$ cat config.mk
export PLATFORM = ihp-sg13g2
export DESIGN_NAME = load_store_unit
export DESIGN_NICKNAME = d
export VERILOG_FILES = /design/src/rtl/lsu_pkg.sv /design/src/rtl/load_extend.sv /design/src/rtl/load_store_unit.sv
export SDC_FILE = /design/constraint.sdc
export NUM_CORES = 1
export LEC_CHECK = 0
export ABC_CLOCK_PERIOD_IN_PS = 1400
export BUFFER_PORTS_ARGS = -buffer_cell sg13g2_buf_2
export CAP_MARGIN = 40
export CORE_MARGIN = 35
export CORE_UTILIZATION = 43
export DETAILED_ROUTE_END_ITERATION = 6
export GPL_TIMING_DRIVEN = 0
export PLACE_DENSITY = 0.74
export SETUP_SLACK_MARGIN = 0.4
export SLEW_MARGIN = 0
export SYNTH_ARGS = -nofsm -noshare
export SYNTH_HDL_FRONTEND = slang
export SYNTH_HIERARCHICAL = 1
export SYNTH_SLANG_ARGS = --single-unit
$ cat constraint.sdc
create_clock -name clk -period 1.4 [get_ports clk]
set_clock_uncertainty 0.1 [all_clocks]
set_input_delay 0.28 -clock clk [delete_from_list [all_inputs] [get_ports clk]]
set_output_delay 0.28 -clock clk [all_outputs]
set_load 0.01 [all_outputs]
$ cat src/rtl/lsu_pkg.sv
// Shared definitions for the load/store unit: RV32I funct3 codes, FSM state type
// and the request legality check used at accept time.
package lsu_pkg;

    localparam logic [2:0] F3_B  = 3'b000;
    localparam logic [2:0] F3_H  = 3'b001;
    localparam logic [2:0] F3_W  = 3'b010;
    localparam logic [2:0] F3_BU = 3'b100;
    localparam logic [2:0] F3_HU = 3'b101;

    typedef enum logic [1:0] {
        IDLE   = 2'd0,
        ACCESS = 2'd1,
        WRITE  = 2'd2
    } state_t;

    // Unsigned variants exist only for loads; halfword/word need natural alignment.
    function automatic logic req_legal(input logic we, input logic [2:0] funct3,
                                       input logic [1:0] addr_lo);
        logic ok;
        case (funct3)
            F3_B:    ok = 1'b1;
            F3_H:    ok = ~addr_lo[0];
            F3_W:    ok = (addr_lo == 2'b00);
            F3_BU:   ok = ~we;
            F3_HU:   ok = ~we & ~addr_lo[0];
            default: ok = 1'b0;
        endcase
        return ok;
    endfunction

endpackage

$ cat src/rtl/load_extend.sv
// Combinational load data extension: selects byte/halfword/word from the low end
// of the RAM read word and sign- or zero-extends it per funct3.
module load_extend
    import lsu_pkg::*;
#(
    parameter int DATA_WIDTH = 32
) (
    input  logic [2:0]            funct3,
    input  logic [DATA_WIDTH-1:0] word_in,
    output logic [DATA_WIDTH-1:0] word_out
);

    always_comb begin
        word_out = word_in;
        case (funct3)
            F3_B:    word_out = {{(DATA_WIDTH-8){word_in[7]}}, word_in[7:0]};
            F3_BU:   word_out = {{(DATA_WIDTH-8){1'b0}}, word_in[7:0]};
            F3_H:    word_out = {{(DATA_WIDTH-16){word_in[15]}}, word_in[15:0]};
            F3_HU:   word_out = {{(DATA_WIDTH-16){1'b0}}, word_in[15:0]};
            default: word_out = word_in;
        endcase
    end

endmodule

$ cat src/rtl/load_store_unit.sv
// Single-outstanding load/store unit for a byte-addressed data RAM with a
// combinational read port; sub-word stores are done as read-modify-write.
module load_store_unit
    import lsu_pkg::*;
#(
    parameter int ADDRESS_WIDTH = 32,
    parameter int DATA_WIDTH    = 32
) (
    input  logic                     clk,
    input  logic                     rst,
    input  logic                     req_valid,
    output logic                     req_ready,
    input  logic                     req_we,
    input  logic [2:0]               req_funct3,
    input  logic [ADDRESS_WIDTH-1:0] req_addr,
    input  logic [DATA_WIDTH-1:0]    req_wdata,
    output logic                     resp_valid,
    output logic [DATA_WIDTH-1:0]    resp_rdata,
    output logic                     err,
    output logic                     mem_we,
    output logic [ADDRESS_WIDTH-1:0] mem_addr,
    output logic [DATA_WIDTH-1:0]    mem_wd,
    input  logic [DATA_WIDTH-1:0]    mem_rd
);

    state_t                   state, state_nxt;
    logic [ADDRESS_WIDTH-1:0] addr_q;
    logic [2:0]               funct3_q;
    logic                     we_q;
    logic [DATA_WIDTH-1:0]    wdata_q;
    logic [DATA_WIDTH-1:0]    old_q;
    logic [DATA_WIDTH-1:0]    load_val;
    logic                     accept;
    logic                     legal;
    logic                     sub_store;

    assign req_ready = (state == IDLE);
    assign accept    = req_valid && req_ready;
    assign legal     = req_legal(req_we, req_funct3, req_addr[1:0]);
    assign sub_store = we_q && ((funct3_q == F3_B) || (funct3_q == F3_H));
    assign mem_addr  = addr_q;

    load_extend #(.DATA_WIDTH(DATA_WIDTH)) u_load_extend (
        .funct3   (funct3_q),
        .word_in  (mem_rd),
        .word_out (load_val)
    );

    always_ff @(posedge clk) begin
        if (rst) begin
            state <= IDLE;
        end else begin
            state <= state_nxt;
        end
    end

    always_comb begin
        state_nxt = state;
        mem_we    = 1'b0;
        mem_wd    = wdata_q;
        case (state)
            IDLE: begin
                if (accept && legal) begin
                    state_nxt = ACCESS;
                end
            end
            ACCESS: begin
                state_nxt = sub_store ? WRITE : IDLE;
                mem_we    = we_q && (funct3_q == F3_W);
            end
            WRITE: begin
                state_nxt = IDLE;
                mem_we    = 1'b1;
                // Merge new low byte/halfword over the word read in ACCESS.
                if (funct3_q == F3_B) begin
                    mem_wd = {old_q[DATA_WIDTH-1:8], wdata_q[7:0]};
                end else begin
                    mem_wd = {old_q[DATA_WIDTH-1:16], wdata_q[15:0]};
                end
            end
            default: state_nxt = IDLE;
        endcase
    end

    always_ff @(posedge clk) begin
        if (rst) begin
            addr_q     <= '0;
            funct3_q   <= '0;
            we_q       <= 1'b0;
            wdata_q    <= '0;
            old_q      <= '0;
            resp_valid <= 1'b0;
            err        <= 1'b0;
            resp_rdata <= '0;
        end else begin
            resp_valid <= 1'b0;
            err        <= 1'b0;
            if (accept) begin
                addr_q   <= req_addr;
                funct3_q <= req_funct3;
                we_q     <= req_we;
                wdata_q  <= req_wdata;
                if (!legal) begin
                    resp_valid <= 1'b1;
                    err        <= 1'b1;
                end
            end
            if (state == ACCESS) begin
                if (!we_q) begin
                    resp_rdata <= load_val;
                    resp_valid <= 1'b1;
                end else if (sub_store) begin
                    old_q <= mem_rd;
                end else begin
                    resp_valid <= 1'b1;
                end
            end
            if (state == WRITE) begin
                resp_valid <= 1'b1;
            end
        end
    end

endmodule

# == Word level (Yosys, flattened, before mapping) ==
# Index checks and enable logic that the tools add are counted.
# totals
ff_bits,136
inputBits,103
out_inout_bits,100
wordCells,49
# op_classes
eq_ne,11
muxes,14
bitwise_logic,4
n_reduce_logical,11
# op_table
op,count
32-bit case mux with 4 select lines,1
32-bit 2-to-1 mux,1
16-bit 2-to-1 mux,1
"3-bit equality test, second input constant",4
"3-bit by 1-bit equality test with 1-bit output, second input constant",2
"3-bit by 2-bit equality test with 1-bit output, second input constant",2
3-bit logical NOT,2
1-bit 2-to-1 mux,6
1-bit case mux with 5 select lines,1
1-bit logical AND,4
2-bit logical NOT,2
2-bit 2-to-1 mux,2
2-bit case mux with 2 select lines,1
1-bit inverter,3
3-bit AND reduction,1
"2-bit by 1-bit equality test with 1-bit output, second input constant",1
"2-bit equality test, second input constant",1
"2-bit by 1-bit != test with 1-bit output, second input constant",1
1-bit case mux with 2 select lines,1
2-bit AND reduction,1
1-bit bitwise AND,1
1-bit logical OR,1

# == Logic depth before layout (Yosys ltp) ==
# Gate-level depths: netlist (run 1).
# depth
depth_word,9
mapped_depth,6
ltp_nobuf,4

# == Cells and area by module ==
# The synthesis (run 1) kept the hierarchy.
# modules_own_cells
mod,n_inst,cells_per_inst,area_per_inst_um2,seq_area_each_um2
load_store_unit,1,624,11499.7,6270.6
load_extend,1,56,673.1,0.0

# == Worst setup path before layout (run 1) ==
# OpenSTA, ideal clock, no wires.
# synth_timing
path_type,register -> output
start,register state[0]
end,output mem_wd[10]
arrival_ns,0.811
required_ns,1.020
slack_ns,0.209
stages_incl_launch_ff,6
n_path_buf,2
path_cell_list,dfrbpq_1 > nand2b_2 > buf_8 > or4_1 > buf_4 > mux2_1
# synth_via
elab_chain_len,2
# synth_rtl
item,line_no,text
from (decl),load_store_unit.sv:26,"state_t state, state_nxt;"
from (signal assigned),load_store_unit.sv:53,state <= state_nxt;
2-bit equality test,load_store_unit.sv:61,case (state)
32-bit 2-to-1 mux,load_store_unit.sv:61,
to (decl),load_store_unit.sv:22,"output logic [DATA_WIDTH-1:0] mem_wd,"
# No other way between the ends.

# == Worst setup path after layout (run 1) ==
# layout_timing
start,register state[0]
end,output mem_wd[8]
# The elaborated chain is that of the path after synthesis.

==> results of run 1 <==
-- registers in the layout, indices dropped and copies added, names as in the netlist --
| register | cells |
|---|---|
| mem_addr | 32 |
| we_q | 1 |
| resp_rdata | 32 |
| old_q | 24 |
| state | 2 |
| wdata_q | 32 |
| err | 1 |
| funct3_q | 3 |
| resp_valid | 1 |
-- how the worst max path moves through the flow --
stage | start | to | slack (ns) | depth (start not counted)
6_report | state[0] | mem_wd[8] | -0.36 | 7
5_1_grt | state[0] | mem_wd[13] | -0.44 | 7
4_1_cts | state[0] | mem_wd[8] | -0.36 | 7
3_5_place_dp | state[0] | mem_wd[25] | -0.33 | 7
3_3_place_gp | state[0] | mem_wd[8] | 0.09 | 6
2_1_floorplan | state[0] | mem_wd[10] | 0.22 | 5
-- power by group through the flow --
stage | registers [W] | logic, W | clock network, W
final | 0.00519 | 0.00114 | 0.00480
after global routing | 0.00520 | 0.00122 | 0.00501
after CTS | 0.00518 | 0.00107 | 0.00482
after detailed placement | 0.00522 | 0.000823 | 0
after global placement | 0.00522 | 0.000769 | 0
after floorplan | 0.00522 | 0.000440 | 0
-- cell type report --
class                      instances  area [sq um]
fill                            1186          8060
sequential                       128          6290
multi-input combinational        461          4960
timing repair buffer             339          4350
clock buffer                      49          1500
buffer                            88          1180
tie                              128           929
inverter                           2          41.7
-- cell usage after synthesis, drive strengths merged --
cell type,instances,area share (%)
a21o,16,1.7
a21oi,101,7.5
a221oi,1,0.12
and2,16,1.2
buf,88,7.9
dfrbpq,128,52
inv,2,0.15
mux2,57,8.5
nand2,1,0.089
nand2b,3,0.27
nand3,68,5.1
nand3b,33,3.4
nor2,3,0.24
nor2b,51,3.8
nor3,2,0.21
nor4,2,0.18
o21ai,102,7.6
or2,2,0.15
or4,2,0.24
tiehi,1,0.060
xor2,1,0.12
-- cells by family (layout without fill, tap and decap cells) --
kind of cell	Yosys count	count (layout)
AOI/OAI and AO/OA	220	220
buffers and inverters	90	478
DFF	128	128
and+or+nand+nor	183	183
muxes	57	57
xor gates and xnor gates	1	1
other	1	128
-- routing by layer --
layer,global-route usage [%],wire length (um),vias up
Metal1,-,-,3413
Metal5,0,5,-
Metal3,14.5,17900,271
Metal2,21.6,20300,3209
Metal4,0.485,1940,4
-- metrics by stage --
stage          power [W]  setup slack [ns]  cell area [sq um]  TNS (ns)  std cells
2_1_floorplan    0.00566             0.220              13100         0        807
3_3_place_gp     0.00599            0.0874              14900         0       1000
3_5_place_dp     0.00605            -0.330              15300     -5.38       1065
4_1_cts           0.0111            -0.361              18900     -7.83       1188
5_1_grt           0.0114            -0.439              19200    -11.51       1195
6_report          0.0111            -0.359              19200     -7.65       1195
-- placed cells by master, fill, tap and decap left out, drive strengths merged --
cell type / netlist / final
a21o: 16 / 16
a21oi: 101 / 101
a221oi: 1 / 1
and2: 16 / 16
buf: 88 / 415
dfrbpq: 128 / 128
dlygate4sd3: 0 / 61
inv: 2 / 2
mux2: 57 / 57
nand2: 1 / 1
nand2b: 3 / 3
nand3: 68 / 68
nand3b: 33 / 33
nor2: 3 / 3
nor2b: 51 / 51
nor3: 2 / 2
nor4: 2 / 2
o21ai: 102 / 102
or2: 2 / 2
or4: 2 / 2
tiehi: 1 / 128
xor2: 1 / 1
-- worst reg2reg max path, delay by kind of cell, from the launching register on --
kind | cells | stage delay [ns]
simple gates | 1 | 0.12
flops | 1 | 0.18
compound gates | 2 | 0.20
buf+inv | 9 | 0.73
-- timing repair --
action	4_1_cts	5_1_grt
hold buffers	60	1
setup endpoints to repair	220	227
pin swaps	80	49
setup buffers	14	6
hold endpoints to repair	60	1
resized for setup	126	34
==> summary.txt, run 1 <==
Drt
  • Drt total wl: approximately 40 mm
  • DR pass1 iterations: 4
  • Post-route antenna net violation count: 0
  • Via density: 5.77
  • DR WL/cell: 33.6 um
  • # DRC: 0
  • 1st-iter DRT viols: 424
  • Via count: roughly 6900

Outcome
  • Violated checks: max-fanout violations, negative setup slack
  • Outcome: finished with violations

Worst setup path
  • Slowest cell on the critical path: or4_1
  • R2r startpoint: state[0]
  • CP Data Arrival Time: between 1 and 1.5 ns
  • Crit start category: flop
  • CP Capture Type: output pin
  • Reg-to-Reg End: mem_addr[14]
  • Critical Path RT: 1.02 ns
  • Critical Path Most Common Cell: buf_8
  • WS Path Type: flop to output pin
  • Setup slack, reg-to-reg: -0.06 ns
  • Worst R2R Path Depth: 12
  • CP Cell Sequence: nand2b_2 -> buf_8 -> buf_16 -> or4_1 -> buf_8 -> mux2_1 -> buf_8
  • Max stage delay on crit path: roughly 0.22 ns
  • Crit path buf inv count: 4
  • Peak fanout along the critical path: 8
  • Top delay family on crit path: buffers and inverters

Floorplanning
  • Chip Height: 238 um
  • Row count: 43
  • Core area: 27300 sq um
  • Die area: 56800 sq um
  • I/O Pins: 203
  • Tapcell Cnt: 0
  • Initial Util: between 40 and 50%
  • Die width: between 200 and 250 um

Worst hold path
  • WHS Endpoint: resp_rdata[1]
  • Hold Crit Depth: 3
  • Worst Hold Launch: mem_rd[1]
  • Class of the worst hold path: input port to flop

Global route
  • Largest net degree at the start of global routing: 17
  • Vias in the first global route: between 7000 and 8000
  • First-pass GRT wire length: roughly 57 mm
  • Initial antenna violation count: 0
  • Total gr overflow: 0
  • All-Layer GR Usage: 8.96%

Power
  • P_leak: 705 nW
  • Comb pwr share: 10.3%
  • Clock network power share: a little over two fifths
  • NetSw: ~0.002 W
  • Worst IR drop on VDD: 8.87 mV
  • Sw Ratio: 18.0%
  • Sequential power share: between 40% and 50%
  • Internal: 0.00913 W
  • Pwr/cell area: just under 600 nW/um^2

Finish
  • Antenna Cells: 0
  • Fraction of layout cells with a size suffix above 1: about 30%
  • P&R area growth vs syn: 58.1%
  • Layout Nets: 1300
  • Fin util: 70.5%

Clock tree
  • CTS tree: done
  • H-tree depth: 5
  • Clk Latency, worst-skew pair: 0.37 ns
  • Worst-path clk slew: ~0.02 ns
  • Clock Path Buffers: 3
  • Clock Sinks: between 100 and 150
  • CTS Buf Count: 49
  • Root buf cell: buf_8

STA
  • Worst relative slew slack: just under 90%
  • RSZ-0062 raised after global routing: true
  • Max-slew violations: 0
  • Finish-stage setup viols: 43
  • Max-fanout violation count: 1
  • Hold_ws: roughly 0.0066 ns
  • Max Freq: 568 MHz
  • Post-route clock period utilization: 126%
  • Slew @ Worst Pin: 0.327 ns
  • Hold Fails Final Rpt: 0
  • Minimum clock period: 1.76 ns
  • Slack of the critical path: -0.359 ns

Yosys
  • Cells after synthesis: slightly below 700
  • YS warnings: 4
  • Register bit total from synthesis: ~130
  • Cell variety after synth: 30
  • Sequential fraction of the synthesis area: 51.5%
  • Xor/xnor cell area share of the yosys netlist: less than 1%
  • Compound-Gate Fraction of Synth Area: 16.9%
  • Simple-Gate Fraction of Synth Area: 14.9%
  • Syn avg cell area: roughly 18 sq um
  • Multiplexer area fraction after synthesis: 8.51%
  • Largest family of logic cells by synthesized area: compound AO/OA/AOI/OAI gates
  • Synth Cell Area: 12200 sq um

Place
  • Dpl hpwl: 29.5 mm
  • GPL Wtd Cong: 0.577
  • Port Buffer Count: 193

Flow run
  • Max cap viols: 0
Note: power is estimated with default switching activity, not from simulation.
==> run 2, diff against run 1 <==
Settings changed: ABC_CLOCK_PERIOD_IN_PS 1400 to 2280.
Clock period 1.4 ns to 2.28 ns, I/O delays scaled along.
==> summary.txt, run 2 (synthesized netlist as in run 1, its figures left out) <==
STA
  • Max Freq: around 530 MHz
  • Finish-stage setup viols: 0
  • Post-route clock period utilization: 82.4%
  • Minimum clock period: 1.88 ns
  • Max-slew violations: 0
  • Max-fanout violation count: 1
  • Slew @ Worst Pin: 0.332 ns
  • RSZ-0062 raised after global routing: true
  • Sum of negative setup slack: 0 ns
  • Worst relative slew slack: between 80% and 90%
  • Hold Fails Final Rpt: 0

Power
  • P_leak: 765 nW
  • Pwr/cell area: 390 nW/um^2
  • Internal: 0.00546 W
  • Clock network power share: 44.2%
  • Sequential power share: 48.0%
  • NetSw: 0.00117 W
  • Comb pwr share: 7.8%
  • Sw Ratio: between 15 and 20%
  • Design Power: approximately 0.0066 W
  • Worst IR drop on VDD: 15.0 mV

Floorplanning
  • Die width: ~240 um
  • Tapcell Cnt: 0
  • Row count: 43
  • Initial Util: 44.6%
  • Die area: 56800 sq um
  • Core area: between 20000 and 30000 sq um
  • Chip Height: 238 um
  • I/O Pins: between 200 and 250

Clock tree
  • CTS tree: done
  • CTS Buf Count: 49
  • Clock Sinks: 128
  • Cts hold-fix bufs: 0
  • Root buf cell: buf_8
  • H-tree depth: 5
  • Worst-path clk slew: 0.03 ns
  • Clk Latency, worst-skew pair: 0.37 ns
  • Clock Path Buffers: 3

Global route
  • Total gr overflow: 0
  • All-Layer GR Usage: 8.22%
  • Largest net degree at the start of global routing: 17
  • Vias in the first global route: 6680
  • First-pass GRT wire length: approximately 52 mm
  • Initial antenna violation count: 0

Finish
  • Most frequent cells in the layout: buf_2, tiehi, dfrbpq_1
  • Fraction of layout cells with a size suffix above 1: a little over a quarter
  • Area of the multi-input gates: 4920 sq um
  • Most common cell after layout, fill and taps aside: buf_2
  • P&R area growth vs syn: 39.8%
  • Layout Nets: around 1200
  • Antenna Cells: 0
  • Fill cell count: approximately 1400
  • Register Area: 6270 sq um

Worst setup path
  • Worst R2R Path Depth: 8
  • CP Capture Type: output pin
  • Peak fanout along the critical path: 8
  • R2r startpoint: funct3_q[1]
  • Setup slack, reg-to-reg: ~0.63 ns
  • CP Data Arrival Time: 1.32 ns
  • Crit start category: flop
  • Max stage delay on crit path: 0.18 ns
  • Reg-to-Reg End: resp_rdata[30]
  • Critical Path Most Common Cell: buf_8
  • CP Cell Sequence: nand2b_2 -> buf_8 -> buf_16 -> or4_1 -> buf_8 -> mux2_1 -> buf_8
  • Critical Path RT: approximately 1.7 ns
  • Slowest cell on the critical path: dfrbpq_2
  • Worst setup path end: mem_wd[8]
  • Worst setup path startpoint: state[0]
  • WS Path Type: flop to output pin

Outcome
  • Violated checks: max-fanout violations
  • Outcome: finished with violations

Flow run
  • Max cap viols: 0

Drt
  • 1st-iter DRT viols: 321
  • Via density: 5.61
  • DR WL/cell: roughly 32 um
  • Via count: 6274
  • DR pass1 iterations: 4
  • Drt total wl: 36.2 mm
  • # DRC: 0
  • Post-route antenna net violation count: 0

Place
  • Dpl hpwl: 29.7 mm
  • Port Buffer Count: about 190
  • GPL Wtd Cong: 0.568

Worst hold path
  • Worst Hold Launch: req_wdata[5]
  • Class of the worst hold path: input port to flop
## run 2: timing repair
item                                    4_1_cts  5_1_grt
setup buffers                                 4        1
pin swaps                                     1        1
endpoints found under the setup margin       24       24
resized for setup                            14        5
## run 2: layout make-up
class / instances / share of cell area (%)
flip-flops and latches: 128 / 36.9
plain buffers: 88 / 5.79
clock buffers: 49 / 8.84
inverters: 2 / 0.107
multi-input cells: 461 / 28.9
tie cells: 128 / 5.46
repair buffers: 263 / 14.0
## run 2: through the flow
stage | std cells | util (%) | worst slack [ns] | hold WS [ns] | area (sq um)
2_1_floorplan | 807 | - | 0.913 | 0.183 | 13100
3_3_place_gp | 1000 | 54.4 | 0.758 | 0.192 | 14800
3_5_place_dp | 1065 | 56.1 | 0.329 | 0.199 | 15300
4_1_cts | 1118 | 62.1 | 0.346 | 0.132 | 17000
5_1_grt | 1119 | 62.3 | 0.309 | 0.116 | 17000
6_report | 1119 | 62.3 | 0.402 | 0.156 | 17000
## run 2: worst min path at each step
stage,end,slack [ns],depth (start not counted)
floorplan,wdata_q[0],0.18,2
global placement,wdata_q[3],0.19,2
detailed placement,resp_rdata[6],0.20,2
CTS,wdata_q[2],0.13,3
global route,mem_addr[14],0.12,3
finish,wdata_q[5],0.16,3
## run 2: critical path: cells and delay by family (launching register included)
family,cells,cell delay [ns]
flip-flops,1,0.18
AND/OR/NAND/NOR,2,0.28
multiplexers,1,0.16
buffers and inverters,4,0.34
## run 2: per-layer routing
metal / vias up / track usage [%] / wire (um)
Metal1: 3254 / - / -
Metal2: 2877 / 19.5 / 18700
Metal3: 143 / 13.8 / 16700
Metal4: 0 / 0.172 / 813
Metal5: - / 0 / 0
## run 2: power groups by stage
stage | sequential, W | combinational, W | clock (W)
after floorplan | 0.00321 | 0.000270 | 0
after global placement | 0.00320 | 0.000472 | 0
after detailed placement | 0.00321 | 0.000506 | 0
after CTS | 0.00318 | 0.000512 | 0.00295
after global routing | 0.00319 | 0.000569 | 0.00308
final | 0.00318 | 0.000519 | 0.00293
